$ cat src/rtl/ssd_mux_ctrl.sv
// rtl/ssd_mux_ctrl.sv - N-digit multiplexed seven-segment controller with shadow buffer, LZ blanking and PWM
module ssd_mux_ctrl #(
    parameter int NUM_DIGITS  = 4,
    parameter int REFRESH_DIV = 100000
) (
    input  logic                    fast_clk,
    input  logic                    rst,
    input  logic [4*NUM_DIGITS-1:0] digits_in,
    input  logic                    load,
    input  logic [NUM_DIGITS-1:0]   digit_en,
    input  logic                    lz_suppress,
    input  logic [3:0]              brightness,
    output logic [NUM_DIGITS-1:0]   anode,
    output logic [6:0]              seg,
    output logic                    frame_start
);

    localparam int PHASE_LEN = REFRESH_DIV / 16;
    localparam int PH_W      = (PHASE_LEN > 1) ? $clog2(PHASE_LEN) : 1;
    localparam int IDX_W     = (NUM_DIGITS > 1) ? $clog2(NUM_DIGITS) : 1;

    // The slot counter is kept as (phase, cycle-within-phase) so no divider is needed
    logic [PH_W-1:0]         ph_cnt;
    logic [3:0]              phase;
    logic [IDX_W-1:0]        idx;
    logic [4*NUM_DIGITS-1:0] pending;
    logic [4*NUM_DIGITS-1:0] active;
    logic                    pend_valid;
    logic [3:0]              bri_q;

    logic                    phase_end;
    logic                    slot_end;
    logic                    frame_end;
    logic [NUM_DIGITS-1:0]   supp;
    logic                    zero_run;
    logic [3:0]              cur_nib;
    logic                    cur_en;
    logic                    cur_supp;
    logic                    lit;

    function automatic logic [6:0] glyph(input logic [3:0] c);
        case (c)
            4'h0:    glyph = 7'b0000001;
            4'h1:    glyph = 7'b1001111;
            4'h2:    glyph = 7'b0010010;
            4'h3:    glyph = 7'b0000110;
            4'h4:    glyph = 7'b1001100;
            4'h5:    glyph = 7'b0100100;
            4'h6:    glyph = 7'b0100000;
            4'h7:    glyph = 7'b0001111;
            4'h8:    glyph = 7'b0000000;
            4'h9:    glyph = 7'b0000100;
            4'hA:    glyph = 7'b1001000;
            4'hB:    glyph = 7'b1001110;
            4'hC:    glyph = 7'b1111110;
            default: glyph = 7'b1111111;
        endcase
    endfunction

    assign phase_end = (ph_cnt == PH_W'(PHASE_LEN - 1));
    assign slot_end  = phase_end && (phase == 4'd15);
    assign frame_end = slot_end && (idx == IDX_W'(NUM_DIGITS - 1));

    // Prescaler and digit scan; brightness is latched at every slot start
    always_ff @(posedge fast_clk) begin
        if (rst) begin
            ph_cnt <= '0;
            phase  <= '0;
            idx    <= '0;
            bri_q  <= brightness;
        end else if (phase_end) begin
            ph_cnt <= '0;
            phase  <= phase + 4'd1;
            if (slot_end) begin
                idx   <= frame_end ? '0 : idx + IDX_W'(1);
                bri_q <= brightness;
            end
        end else begin
            ph_cnt <= ph_cnt + PH_W'(1);
        end
    end

    // Shadow buffer: active only changes at the frame boundary; a load on that cycle waits a frame
    always_ff @(posedge fast_clk) begin
        if (rst) begin
            pending    <= '0;
            active     <= '0;
            pend_valid <= 1'b0;
        end else begin
            if (frame_end && pend_valid)
                active <= pending;
            if (load) begin
                pending    <= digits_in;
                pend_valid <= 1'b1;
            end else if (frame_end) begin
                pend_valid <= 1'b0;
            end
        end
    end

    // Leading-zero mask from the active buffer, scanning down from the top digit; digit 0 never blanks
    always_comb begin
        supp     = '0;
        zero_run = lz_suppress;
        for (int k = NUM_DIGITS - 1; k >= 1; k--) begin
            zero_run = zero_run && (active[4*k +: 4] == 4'd0);
            supp[k]  = zero_run;
        end
    end

    // Select the nibble, enable and suppression bit for the digit being scanned
    always_comb begin
        cur_nib  = 4'hF;
        cur_en   = 1'b0;
        cur_supp = 1'b0;
        for (int k = 0; k < NUM_DIGITS; k++) begin
            if (idx == IDX_W'(k)) begin
                cur_nib  = active[4*k +: 4];
                cur_en   = digit_en[k];
                cur_supp = supp[k];
            end
        end
        lit = cur_en && !cur_supp && (cur_nib < 4'hD) && (phase <= bri_q);
    end

    // Registered pin drive: at most one anode low, everything dark otherwise
    always_ff @(posedge fast_clk) begin
        if (rst) begin
            anode       <= '1;
            seg         <= 7'b1111111;
            frame_start <= 1'b0;
        end else begin
            frame_start <= (idx == '0) && (phase == 4'd0) && (ph_cnt == '0);
            if (lit) begin
                anode <= ~(NUM_DIGITS'(1) << idx);
                seg   <= glyph(cur_nib);
            end else begin
                anode <= '1;
                seg   <= 7'b1111111;
            end
        end
    end

endmodule
$ cat config.mk
export PLATFORM = ihp-sg13g2
export DESIGN_NAME = ssd_mux_ctrl
export DESIGN_NICKNAME = d
export VERILOG_FILES = /design/src/rtl/ssd_mux_ctrl.sv
export SDC_FILE = /design/constraint.sdc
export NUM_CORES = 1
export LEC_CHECK = 0
export BUFFER_PORTS_ARGS = -buffer_cell sg13g2_buf_2
export CAP_MARGIN = 20
export CORE_ASPECT_RATIO = 1.4
export CORE_MARGIN = 18
export CORE_UTILIZATION = 59
export CTS_BUF_LIST = sg13g2_buf_8
export DETAILED_ROUTE_END_ITERATION = 12
export PLACE_DENSITY = 0.83
export SLEW_MARGIN = 20
export SYNTH_ARGS = -nofsm -noshare
export SYNTH_HDL_FRONTEND = slang
export SYNTH_SLANG_ARGS = --single-unit
export TNS_END_PERCENT = 20
$ cat constraint.sdc
create_clock -name fast_clk -period 1.75 [get_ports fast_clk]
set_clock_uncertainty 0.2 [all_clocks]
set_input_delay 0.35 -clock fast_clk [delete_from_list [all_inputs] [get_ports fast_clk]]
set_output_delay 0.35 -clock fast_clk [all_outputs]
set_load 0.03 [all_outputs]
; ---- Word level (Yosys, flattened, before mapping)
; Memory sizes are Yosys's and may differ from the RTL's. A register that Yosys moved wholly into a read port is not among the register bits.
; Cells that the tools add are included.
[classes]
n_addsub = 3
n_lt_le_gt_ge = 2
eq_ne = 5
shift = 1
muxes = 17
bitwise_logic = 2
n_reduce_logical = 25
[op_table]
columns = op, count
row1 = $mux 4, 7
row2 = $logic_not 4->1, 4
row3 = $add 13x1->13 const B, 1
row4 = $eq 13x13->1 const B, 1
row5 = $logic_not 13->1, 1
row6 = $logic_and 1x1->1, 11
row7 = $mux 1, 9
row8 = $reduce_bool 2->1, 3
row9 = $add 4x1->4 const B, 1
row10 = $eq 2x2->1 const B, 2
row11 = $eq 4x4->1 const B, 1
row12 = $le 4x4->1, 1
row13 = $lt 4x4->1 const B, 1
row14 = $not 4->4, 1
row15 = $reduce_and 2->1, 2
row16 = $reduce_or 2->1, 2
row17 = $shl 1x2->4 const A, 1
row18 = $add 2x1->2 const B, 1
row19 = $eq 2x1->1 const B, 1
row20 = $logic_not 2->1, 1
row21 = $mux 2, 1
row22 = $logic_not 1->1, 1
row23 = $not 1->1, 1
[totals]
ff_bits = 61
rom_bits = 112
in_bits = 28
output_inout_bits = 12
elab_cells = 65
n_memories = 1
[memory_table]
columns = memory, depth, word_bits, rd, rd_clocked_by_memory_dff, write_ports, line
row1 = (name not given), 16, 7, 1, 1, 0, 42  ; case (c)

; ---- Longest topological paths before layout
; Gate-level depths: netlist of the first run.
[depth]
ltp_word = 13
ltp_mapped = 8
mapped_depth_nobuf = 5

; ---- Least setup slack after synthesis of the first run
; No wires, ideal clock.
[synth_timing]
path_kind = reg2reg
from = register ph_cnt[8]
to = register active[12]
setup_ns = 0.124
arrival_ns = 1.125
t_required_ns = 1.426
path_slack_ns = 0.301
path_stages_with_launch = 9
period_less_slack_ns = 1.449
cell_sequence = dfrbpq_1 -> nor4_2 -> and4_1 -> buf_8 -> nand4_1 -> buf_4 -> buf_16 -> mux2_1 -> nor2b_1
[synth_between]
elab_chain_len = 4
[synth_lines]
columns = item, line
row1 = from (decl), 23  ; logic [PH_W-1:0] ph_cnt;
row2 = from (signal assigned), 79  ; ph_cnt <= ph_cnt + PH_W'(1);
row3 = $eq 13x13->1, 60  ; assign phase_end = (ph_cnt == PH_W'(PHASE_LEN - 1));
row4 = $logic_and 1x1->1, 61  ; assign slot_end = phase_end && (phase == 4'd15);
row5 = $logic_and 1x1->1, 62  ; assign frame_end = slot_end && (idx == IDX_W'(NUM_DIGITS - 1));
row6 = $logic_and 1x1->1, 90  ; if (frame_end && pend_valid)
row7 = to (signal assigned), 91  ; active <= pending;
row8 = to (decl), 27  ; logic [4*NUM_DIGITS-1:0] active;
; No other way between the ends.
; A chain may end at the register's enable or synchronous reset.

; ---- Worst setup path after layout of the first run
[layout_timing]
from = register ph_cnt[8]
to = register active[0]
; Same word-level chain as after synthesis.

==> metrics.md, run 1 <==
| Metric | Value |
|---|---|
| Cell area after placement | between 6000 and 7000 sq um |
| Proportion of layout cells with a drive suffix above 1 | approximately 15% |
| Area of the core | 9843 sq um |
| Synthesized-area fraction occupied by xor and xnor cells | 4.189% |
| Final clock period utilization by the worst path | between 90 and 100% |
| Total CTS buffers | 17 |
| Data required time of the critical path | 1.65 ns |
| Quantity of hold-fixing buffers added after cts | 0 |
| Setup TNS Final | 0 ns |
| Highest clock rate | a little over 600 MHz |
| Maximum vdd drop | roughly 0.0049 V |
| Cell area after layout | around 7200 sq um |
| Die Height | about 150 um |
| Gate family responsible for the most delay along the worst path | simple AND/OR/NAND/NOR gates |
| Worst stage delay on the critical path | 0.23 ns |
| Simple-gate portion of the synthesized area | between 20% and 30% |
| Pin count of the biggest net entering global routing | 17 |
| Worst-Margin Slew | around 0.25 ns |
| Clock transition at the registers of the reported paths | ~0.030 ns |
| Starting density of the core | between 50% and 60% |
| Synthesized instance count | about 310 |
| Dominant combinational cell family by area after synthesis | simple AND/OR/NAND/NOR gates |
| Main flop type after synthesis | sg13g2_dfrbpq_1 |
| Total global routing track utilization | 7.166% |
| Total congestion overflow after global routing | 0 |
| Total Metal4 wirelength after detailed routing | ~330 um |
| Outcome | finished, violations left |
| Relative max-transition margin | ~90% |
| Number of global-route vias before repair | roughly 2300 |
| Via-per-instance ratio | between 5 and 6 |
| Die Span X | around 120 um |
| Critical Path Start Type | flop |
| Routed wire length on Metal3 | between 3000 and 4000 um |
| Most frequent cells in the layout | sg13g2_dfrbpq_1 (68), sg13g2_tiehi (68), sg13g2_nand2_1 (43) |
| Wire length of the first global-routing pass | 14410 um |
| Antenna fix cells | 0 |
| Number of setup violations in the final report | 0 |
| CTS tree | built |
| Count of yosys warnings during synthesis | 1 |
| Fraction of synthesized area in multiplexers | under 10% |
| Sequential-to-total area share from yosys stat | 56.55% |
| List of cells traversed by the critical path | nor4_2 -> and4_1 -> nand4_1 -> buf_2 -> buf_1 -> mux2_2 -> nor2b_1 |
| Net count of the finished layout | around 470 |
| Arrival time at the worst endpoint | 1.51 ns |
| LEAKAGE | about 210 nW |
| Maximum fanout along the worst path | 6 |
| CP endpoint kind | flop |
| Pwr Density | 475.3 nW/um^2 |
| Gates resized, CTS repair | 0 |
| Via count of the routed design | ~2300 |
| Number of buffer and inverter stages on the critical path | 2 |
| Synth Cell Area | approximately 5900 sq um |
| Number of unique standard cell types used by synthesis | 34 |
| Count of fill cells added during filler insertion | approximately 440 |
| Post-CTS repair timing setup buffer count | 0 |
| Worst min-delay path class | reg2reg |
| Number of max-fanout violations in the final report | 1 |
| Post-route DRC | 0 |
| Violated checks | max-fanout violations |
| Maximum root-to-sink buffer count | 2 |
| Count of standard-cell rows | 31 |
| Sum of routed wire segments on Metal2 | 5281 um |
| Detailed-routing iteration count for the pre-antenna-repair pass | 4 |
| Minimum clock period after layout | about 1.6 ns |
| Inserted tap cell count | 0 |
| Synth-to-Final Area Change | 21.99% |
| Pins over their slew limit | 0 |
| Routed length per instance | about 20 um |
| Critical path start-end classification | reg2reg |
| H-tree levels | 4 |
| RSZ-0062 raised after global routing | no |
| Share of the synthesized area in compound gates (AO/OA/AOI/OAI) | approximately 5.3% |
| Routed wire length | ~8900 um |
| Die area | approximately 19000 sq um |
| Final hold vios | 0 |
| Count of boundary I/O pins | 40 |
| Final RePlAce weighted congestion | between 0.4 and 0.5 |
| Clock sink count | about 70 |
| Number of antenna violations at the first check in global routing | 0 |
| Max-Cap Viols | 0 |
| Routed Antenna Nets | 0 |
| Average size of a mapped cell | around 19 sq um |
| Number of synthesized register bits | just under 70 |
| Root buffer cell | sg13g2_buf_8 |
| Number of DRC violations after detailed-routing iteration 0 | 170 |
| Clock network latency to the later pin of the worst-skew pair | roughly 0.22 ns |
| Worst-path cell with the longest stage delay | sg13g2_dfrbpq_1 |
| IO buf count | 39 |
| Hpwl dp | around 6900 um |
==> final timing paths <==
check	start	end	slack, ns	cells past startpoint
worst max-delay path	ph_cnt[8]$_SDFF_PP0_	active[0]$_SDFFE_PP0P_	0.13	7
worst max register to register	ph_cnt[8]$_SDFF_PP0_	active[0]$_SDFFE_PP0P_	0.13	7
worst min register to register	pending[3]$_SDFFE_PP0P_	pending[3]$_SDFFE_PP0P_	0.1	2
worst min-delay path	pending[3]$_SDFFE_PP0P_	pending[3]$_SDFFE_PP0P_	0.1	2
==> metrics by stage <==
step                worst slack, ns  utilization [%]  cells  hold slack, ns  power, mW
floorplan                    0.3007                -    373         0.07729      2.231
global placement             0.2094            68.28    419         0.09198      2.273
detailed placement           0.1550            68.28    419         0.09507      2.277
CTS                          0.1432            73.01    448         0.08796      3.443
global route                0.01804            73.01    448         0.08369      3.529
finish                       0.1343            73.01    448         0.09669      3.416
==> worst min-delay path: cells and delay by family, from the launching register on <==
family	cells	cell delay (ns)
DFF	1	0.17
and+or+nand+nor	1	0.04
AOI/OAI and AO/OA	1	0.05
==> cells by family after synthesis <==
| logic type | count (synthesis) |
|---|---|
| multiplexers | 25 |
| XOR/XNOR | 17 |
| flip-flops | 68 |
| AO/OA/AOI/OAI | 33 |
| buffers and inverters | 26 |
| other | 1 |
| AND/OR/NAND/NOR | 136 |
==> cell usage after synthesis (3+ instances only) <==
| library cell | n | area (sq um) |
|---|---|---|
| sg13g2_nand3_1 | 10 | 90.72 |
| sg13g2_nor3_1 | 3 | 27.22 |
| sg13g2_a22oi_1 | 3 | 32.55 |
| sg13g2_a21oi_1 | 24 | 217.7 |
| sg13g2_o21ai_1 | 5 | 45.36 |
| sg13g2_mux4_1 | 5 | 190.5 |
| sg13g2_mux2_1 | 14 | 254.0 |
| sg13g2_nand4_1 | 11 | 119.8 |
| sg13g2_xor2_1 | 9 | 130.6 |
| sg13g2_inv_1 | 9 | 48.99 |
| sg13g2_buf_2 | 3 | 27.22 |
| sg13g2_nor2_1 | 23 | 166.9 |
| sg13g2_nor4_1 | 6 | 65.32 |
| sg13g2_xnor2_1 | 8 | 116.1 |
| sg13g2_nand2_1 | 43 | 312.1 |
| sg13g2_nand2b_1 | 7 | 63.50 |
| sg13g2_mux2_2 | 6 | 119.8 |
| sg13g2_dfrbpq_1 | 68 | 3331 |
| sg13g2_buf_1 | 11 | 79.83 |
| sg13g2_nor2b_1 | 21 | 190.5 |
==> where the power goes <==
part	total [mW]	switching (mW)	internal, mW
Combinational	0.118	0.0707	0.0470
Sequential	2.14	0.0165	2.13
Clock	1.15	0.428	0.726
==> layout make-up <==
type / instances / area (sq um) / area share [%]
inverter: 9 / 48.99 / 0.6816
sequential: 68 / 3331 / 46.35
timing repair buffer: 63 / 533.4 / 7.422
clock buffer: 17 / 401.0 / 5.579
tie: 68 / 493.5 / 6.867
multi-input combinational: 211 / 2313 / 32.19
clock inverter: 12 / 65.32 / 0.9089
==> per-layer routing <==
layer / vias up / track usage, % / share of wire, %
Metal5: - / 0 / 0
Metal4: 0 / 0.09990 / 3.7
Metal3: 64 / 9.409 / 37
Metal2: 964 / 20.33 / 60
Metal1: 1312 / - / -
==> flip-flops by register name, summed over array words and instances (netlist names), 2 cells and up <==
register	count
seg	7
bri_q	4
idx	2
phase	4
active	16
ph_cnt	13
pending	16
anode	4
Note: power is estimated with default switching activity, not from simulation.
==> run 2: changes to the inputs <==
REMOVE_ABC_BUFFERS = 1   (was default)
SETUP_SLACK_MARGIN = 0.3   (was default)
==> metrics.md, run 2 (same netlist as run 1, synthesis figures left out) <==
| Metric | Value |
|---|---|
| Hpwl dp | 6877 um (-0.88%) |
| Registers with the most flip-flops | active (16), pending (16), ph_cnt (13) |
| Count of standard-cell rows | 31 (unchanged) |
| Number of antenna violations at the first check in global routing | 0 (unchanged) |
| Cell area after placement | 6748 sq um (+0.40%) |
| Cell area after layout | 7388 sq um (+2.8%) |
| Maximum root-to-sink buffer count | 2 (unchanged) |
| Routed length per instance | 19.90 um (+0.51%) |
| Area of the core | 9843 sq um (unchanged) |
| Final clock period utilization by the worst path | 84.30% (-8.0 points) |
| Proportion of layout cells with a drive suffix above 1 | 19.44% (+4.3 points) |
| Total CTS buffers | 17 (unchanged) |
| H-tree levels | 4 (unchanged) |
| Leading cell type in the layout, fill and taps excluded | sg13g2_tiehi |
| Finished Core Util | 75.06% (+2.0 points) |
| Antenna fix cells | 0 (unchanged) |
| Routed wire length | 9215 um (+3.9%) |
| Synth-to-Final Area Change | 25.41% |
| Routed Antenna Nets | 0 (unchanged) |
| Worst hold stages | 1 (-1) |
| Final hold vios | 0 (unchanged) |
| Number of global-route vias before repair | 2394 (+2.6%) |
| Outcome | finished, violations left |
| Clock network latency to the later pin of the worst-skew pair | 0.22 ns (about the same) |
| Net count of the finished layout | 481 (+3.2%) |
| Total global routing track utilization | 7.111% (-0.055 points) |
| Die Span X | 120.5 um (unchanged) |
| Inserted tap cell count | 0 (unchanged) |
| Pwr Density | 464.6 nW/um^2 (-2.3%) |
| Clock sink count | 68 (unchanged) |
| Worst-Margin Slew | 0.2371 ns (-0.01229 ns) |
| Violated checks | max-fanout violations |
| Relative max-transition margin | 90.54% (+0.49 points) |
| Starting density of the core | 59.85% (unchanged) |
| CTS tree | built |
| Number of max-fanout violations in the final report | 1 (unchanged) |
| Data required time of the critical path | 1.65 ns (about the same) |
| Die area | 18580 sq um (unchanged) |
| Max-Cap Viols | 0 (unchanged) |
| Highest clock rate | 677.9 MHz (+9.5%) |
| Number of setup violations in the final report | 0 (unchanged) |
| Post-route DRC | 0 (unchanged) |
| Count of fill cells added during filler insertion | 410 (-7.4%) |
| Via count of the routed design | 2470 (+5.6%) |
| Total congestion overflow after global routing | 0 (unchanged) |
| Final total power | 3.432 mW (+0.48%) |
| Quantity of hold-fixing buffers added after cts | 0 (unchanged) |
| Die Height | 154.2 um (unchanged) |
| Critical Path Start Type | flop |
| Wire length of the first global-routing pass | 14520 um (+0.75%) |
| Final RePlAce weighted congestion | 0.4669 (-1.2%) |
| Pins over their slew limit | 0 (unchanged) |
| Pin count of the biggest net entering global routing | 17 (unchanged) |
| IO buf count | 39 (unchanged) |
| Via-per-instance ratio | 5.335 (+2.1%) |
| Critical path start-end classification | reg2reg |
| Count of boundary I/O pins | 40 (unchanged) |
| RSZ-0062 raised after global routing | yes |
| Detailed-routing iteration count for the pre-antenna-repair pass | 4 (unchanged) |
| Worst min-delay path class | reg2reg |
| Maximum fanout along the worst path | 8 (+2) |
| Depth of the worst register-to-register path | 7 (unchanged) |
| CP endpoint kind | flop |
| Minimum clock period after layout | 1.475 ns (-0.1405 ns) |
| Arrival time at the worst endpoint | 1.37 ns (-0.14 ns) |
| Most frequent cells in the layout | sg13g2_tiehi (68), sg13g2_dfrbpq_1 (55), sg13g2_nand2_1 (43), sg13g2_buf_2 (43), sg13g2_buf_1 (32) |
| Root buffer cell | sg13g2_buf_8 |
| Number of DRC violations after detailed-routing iteration 0 | 167 (-1.8%) |
| Clock transition at the registers of the reported paths | 0.03 ns (about the same) |
| LEAKAGE | 200.4 nW (-3.2%) |
| Maximum vdd drop | 0.005145 V (+6.1%) |
[run 2: cell count changes in the layout (fill, tap and decap cells not counted), sizes merged]
cell	delta
buf	+15
[run 2: area by class of cell]
type / instances / area, sq um / area share, %
tie cells: 68 / 493.5 / 6.680
repair buffers: 78 / 684.0 / 9.258
clock inverters: 12 / 65.32 / 0.8841
clock buffers: 17 / 401.0 / 5.427
multi-input cells: 211 / 2341 / 31.68
flip-flops and latches: 68 / 3355 / 45.41
inverters: 9 / 48.99 / 0.6631
[run 2: worst max-delay path, stage by stage, from the launching register on]
cell	delay [ns]
sg13g2_dfrbpq_2	0.21
sg13g2_and4_1	0.15
sg13g2_and4_1	0.18
sg13g2_nand4_1	0.12
sg13g2_buf_2	0.14
sg13g2_buf_8	0.10
sg13g2_mux2_1	0.15
sg13g2_nor2b_2	0.11
[run 2: metal layers]
layer	global-route usage, %	wire, um	vias up
Metal5	0	0	-
Metal4	0.1748	252	0
Metal3	9.252	3237	46
Metal2	20.20	5726	1080
Metal1	-	-	1344
[run 2: final timing paths]
path,slack [ns],from,end
min,0.1,ph_cnt[0]$_SDFF_PP0_,ph_cnt[0]$_SDFF_PP0_
max reg2reg,0.27,ph_cnt[3]$_SDFF_PP0_,active[14]$_SDFFE_PP0P_
max,0.27,ph_cnt[3]$_SDFF_PP0_,active[14]$_SDFFE_PP0P_
min reg2reg,0.1,ph_cnt[0]$_SDFF_PP0_,ph_cnt[0]$_SDFF_PP0_
[run 2: report_power, final]
group	internal (mW)	switching, mW	total (mW)
combinational	0.0496	0.0734	0.123
sequential	2.13	0.0164	2.15
clock	0.726	0.437	1.16
[run 2: per-stage QoR]
stage,setup slack [ns],TNS [ns],hold slack [ns],instances
floorplan,-0.2679,-3.919,0.07079,356
global placement,0.1963,0,0.08805,423
detailed placement,0.1551,0,0.09324,423
CTS,0.2586,0,0.08878,457
global route,0.1870,0,0.08553,463
finish,0.2748,0,0.09740,463
[run 2: timing repair]
item,CTS,global route
setup buffers,5,6
endpoints found under the setup margin,29,34
gates resized for setup,14,13
pin swaps,2,5
==> run 3: changes to the inputs <==
ABC_AREA = 1   (was default)
CORE_UTILIZATION = 53   (was 59)
PLACE_DENSITY = 0.79   (was 0.83)
clock period = 1.35 ns   (was 1.75 ns; I/O delays follow)
==> metrics.md, run 3 <==
| Metric | Value |
|---|---|
| Outcome | finished, violations left |
| Violated checks | max-fanout violations, negative setup slack |
| Worst hold stages | 3 (+2) |
| Post-route DRC | 0 (unchanged) |
| Total global routing track utilization | 7.889% (+0.78 points) |
| Crit Reg-Reg Endpoint | seg[1]$_SDFF_PP1_ |
| Post-synthesis cell type with the largest combined area | sg13g2_dfrbpq_1 |
| Registers with the most flip-flops | active (16), pending (16), ph_cnt (13) |
| Most instantiated library cell after synthesis | sg13g2_dfrbpq_1 |
| RSZ-0062 raised after global routing | yes |
| Clock transition at the registers of the reported paths | 0.03 ns (about the same) |
| Relative max-transition margin | 91.84% (+1.3 points) |
| Net count of the finished layout | 586 (+22%) |
| Sequential-to-total area share from yosys stat | 56.36% (-0.19 points) |
| Arrival time at the worst endpoint | 1.34 ns (-0.03 ns) |
| Final std cells w/o fill | 568 (+23%) |
| Max-Cap Viols | 0 (unchanged) |
| Die Height | 161.0 um (+4.4%) |
| Routed wire length on Metal3 | 3555 um (+9.8%) |
| Number of antenna violations at the first check in global routing | 0 (unchanged) |
| Routed Antenna Nets | 0 (unchanged) |
| Maximum root-to-sink buffer count | 2 (unchanged) |
| Clock sink count | 68 (unchanged) |
| Via-per-instance ratio | 5.241 (-1.8%) |
| Count of boundary I/O pins | 40 (unchanged) |
| Register-to-register setup slack | -0.11 ns (-0.39 ns) |
| Pin count of the biggest net entering global routing | 17 (unchanged) |
| Synthesized instance count | 368 (+20%) |
| H-tree levels | 4 (unchanged) |
| Main flop type after synthesis | sg13g2_dfrbpq_1 |
| Antenna fix cells | 0 (unchanged) |
| Starting density of the core | 55.03% (-4.8 points) |
| Synthesized-area fraction occupied by xor and xnor cells | 0.2456% (-3.9 points) |
| Total Metal4 wirelength after detailed routing | 837 um (+230%) |
| Die Span X | 125.3 um (+4.0%) |
| Pwr Density | 562.7 nW/um^2 (+21%) |
| Maximum fanout along the worst path | 7 (-1) |
| Wire length of the first global-routing pass | 17480 um (+20%) |
| Final clock period utilization by the worst path | 108.3% (+24 points) |
| Number of cells in the design after placement | 516 (+22%) |
| Worst min-delay path class | in2reg |
| Final Hold Slack | 0.02040 ns (-0.07701 ns) |
| Dominant combinational cell family by area after synthesis | simple AND/OR/NAND/NOR gates |
| Commonest cells post-synth | sg13g2_dfrbpq_1 (68), sg13g2_inv_1 (44), sg13g2_nand2_1 (40) |
| Number of global-route vias before repair | 2879 (+20%) |
| Critical Path Start Type | flop |
| IO buf count | 39 (unchanged) |
| Critical path start-end classification | reg2reg |
| Highest clock rate | 683.9 MHz (+0.88%) |
| Multi-input gate area | 2286 sq um (-2.3%) |
| Routed wire length | 11070 um (+20%) |
| Routed length per instance | 19.49 um (-2.1%) |
| Setup TNS Final | -0.5497 ns (-0.5497 ns) |
| Data required time of the critical path | 1.23 ns (-0.42 ns) |
| Worst stage delay on the critical path | 0.20 ns (about the same) |
| Leading cell type in the layout, fill and taps excluded | sg13g2_tiehi |
| Proportion of layout cells with a drive suffix above 1 | 24.65% (+5.2 points) |
| Average size of a mapped cell | 16.06 sq um (-17%) |
| Most frequent cells in the layout | sg13g2_tiehi (68), sg13g2_dfrbpq_1 (63), sg13g2_buf_1 (54) |
| Detailed-routing iteration count for the pre-antenna-repair pass | 4 (unchanged) |
| List of cells traversed by the critical path | buf_8 -> o21ai_1 -> o21ai_1 -> buf_1 -> buf_1 -> a22oi_1 -> nor2_2 -> o21ai_1 -> nand3_1 |
| Total congestion overflow after global routing | 0 (unchanged) |
| Area of the core | 10740 sq um (+9.1%) |
| Final RePlAce weighted congestion | 0.4668 (about the same) |
| Inserted tap cell count | 0 (unchanged) |
| Clock network latency to the later pin of the worst-skew pair | 0.22 ns (about the same) |
| Final worst setup slack | -0.1123 ns (-0.3871 ns) |
| Worst-path cell with the longest stage delay | sg13g2_dfrbpq_2 |
| CTS tree | built |
| CP endpoint kind | flop |
| Via count of the routed design | 2977 (+21%) |
| Area contributors post-synth | sg13g2_dfrbpq_1 (56%), sg13g2_nand2_1 (4.9%), sg13g2_a21oi_1 (4.6%), sg13g2_nand3_1 (4.6%), sg13g2_o21ai_1 (4.6%) |
| Number of max-fanout violations in the final report | 1 (unchanged) |
| Total CTS buffers | 17 (unchanged) |
| Depth of the worst register-to-register path | 9 (+2) |
| Final total power | 4.505 mW (+31%) |
| Die area | 20160 sq um (+8.5%) |
| Crit-path most repeated cell | sg13g2_o21ai_1 |
| Synth-to-Final Area Change | 35.42% |
| Worst-Margin Slew | 0.2045 ns (-0.03262 ns) |
| LEAKAGE | 219.1 nW (+9.3%) |
| Number of synthesized register bits | 68 (unchanged) |
| Number of unique standard cell types used by synthesis | 28 (-18%) |
| Startpoint of the lowest-slack register-to-register path | idx[1]$_SDFFE_PP0P_ |
| Cell area after layout | 8005 sq um (+8.3%) |
| Share of the synthesized area in the top cell type | 56.36% (-0.19 points) |
| Maximum vdd drop | 0.006218 V (+21%) |
| Pins over their slew limit | 0 (unchanged) |
| Final hold vios | 0 (unchanged) |
| Root buffer cell | sg13g2_buf_8 |
| HP Start | digits_in[9] |
| Simple-gate portion of the synthesized area | 23.11% (+2.9 points) |
| Hpwl dp | 8292 um (+21%) |
| Count of yosys warnings during synthesis | 1 (unchanged) |
| Number of DRC violations after detailed-routing iteration 0 | 275 (+65%) |
| Fraction of synthesized area in multiplexers | 0.6139% (-9.0 points) |
| Hold worst-path end | pending[9]$_SDFFE_PP0P_ |
| Sum of routed wire segments on Metal2 | 6678 um (+17%) |
| Share of the synthesized area in compound gates (AO/OA/AOI/OAI) | 12.95% (+7.7 points) |
| Synth Cell Area | 5911 sq um (+0.34%) |
| Cell area after placement | 7082 sq um (+4.9%) |
| Count of fill cells added during filler insertion | 494 (+20%) |
| Count of standard-cell rows | 32 (+3.2%) |
| Minimum clock period after layout | 1.462 ns (-0.01290 ns) |
| Area taken by flip-flops and latches | 3340 sq um (-0.43%) |
| Number of setup violations in the final report | 17 (+17) |
[run 3: timing repair]
item / in CTS / in global routing
endpoints found under the setup margin: 52 / 60
gates resized for setup: 20 / 27
hold buffers: 3 / 7
pin swaps: 12 / 16
endpoints found under the hold margin: 3 / 7
setup buffers: 9 / 4
gates cloned: 0 / 0
[run 3: logic make-up (layout without fill, tap and decap cells)]
kind of cell,count (synthesis),in the layout
xor+xnor,1,1
compound gates,77,77
buf+inv,63,196
simple gates,156,156
mux,2,2
flops,68,68
other cells,1,68
[run 3: final cells by class]
type,instances,area share [%]
clock buffer,17,5.009
clock inverter,12,0.8160
inverter,48,3.445
multi-input combinational,236,28.56
sequential,68,41.73
tie,68,6.165
timing repair buffer,119,14.28
[run 3: worst max-delay path by stage]
stage                     cells past startpoint            startpoint                     end
after floorplan                               9  ph_cnt[5]$_SDFF_PP0_  active[0]$_SDFFE_PP0P_
after global placement                       10   idx[1]$_SDFFE_PP0P_       seg[3]$_SDFF_PP1_
after detailed placement                     10   idx[1]$_SDFFE_PP0P_       seg[3]$_SDFF_PP1_
after CTS                                    10   idx[0]$_SDFFE_PP0P_       seg[1]$_SDFF_PP1_
after global routing                          9   idx[1]$_SDFFE_PP0P_       seg[1]$_SDFF_PP1_
final                                         9   idx[1]$_SDFFE_PP0P_       seg[1]$_SDFF_PP1_
[run 3: where the power goes]
group          switching, mW  internal [mW]  total, mW
Sequential            0.0220           2.76       2.79
Combinational          0.118         0.0897      0.208
Clock                  0.570          0.941       1.51
Total                  0.710           3.79       4.50
[run 3: worst max-delay path, delay by kind of cell, from the launching register on]
family | cells | cell delay, ns
AOI/OAI and AO/OA | 4 | 0.48
buffers and inverters | 3 | 0.24
DFF | 1 | 0.20
and+or+nand+nor | 2 | 0.21
[run 3: through the flow]
stage	worst slack [ns]	utilization [%]
2_1_floorplan	-0.1854	-
3_3_place_gp	-0.02480	65.93
3_5_place_dp	-0.08458	65.93
4_1_cts	-0.03061	72.04
5_1_grt	-0.1668	74.53
6_report	-0.1123	74.53
[run 3: metal layers]
metal   up-vias  part of all wire [%]  GRT usage, %
Metal1     1599                     -             -
Metal2     1275                    60         23.22
Metal3      103                    32         9.741
Metal4        0                   7.6        0.3238
Metal5        -                     0             0
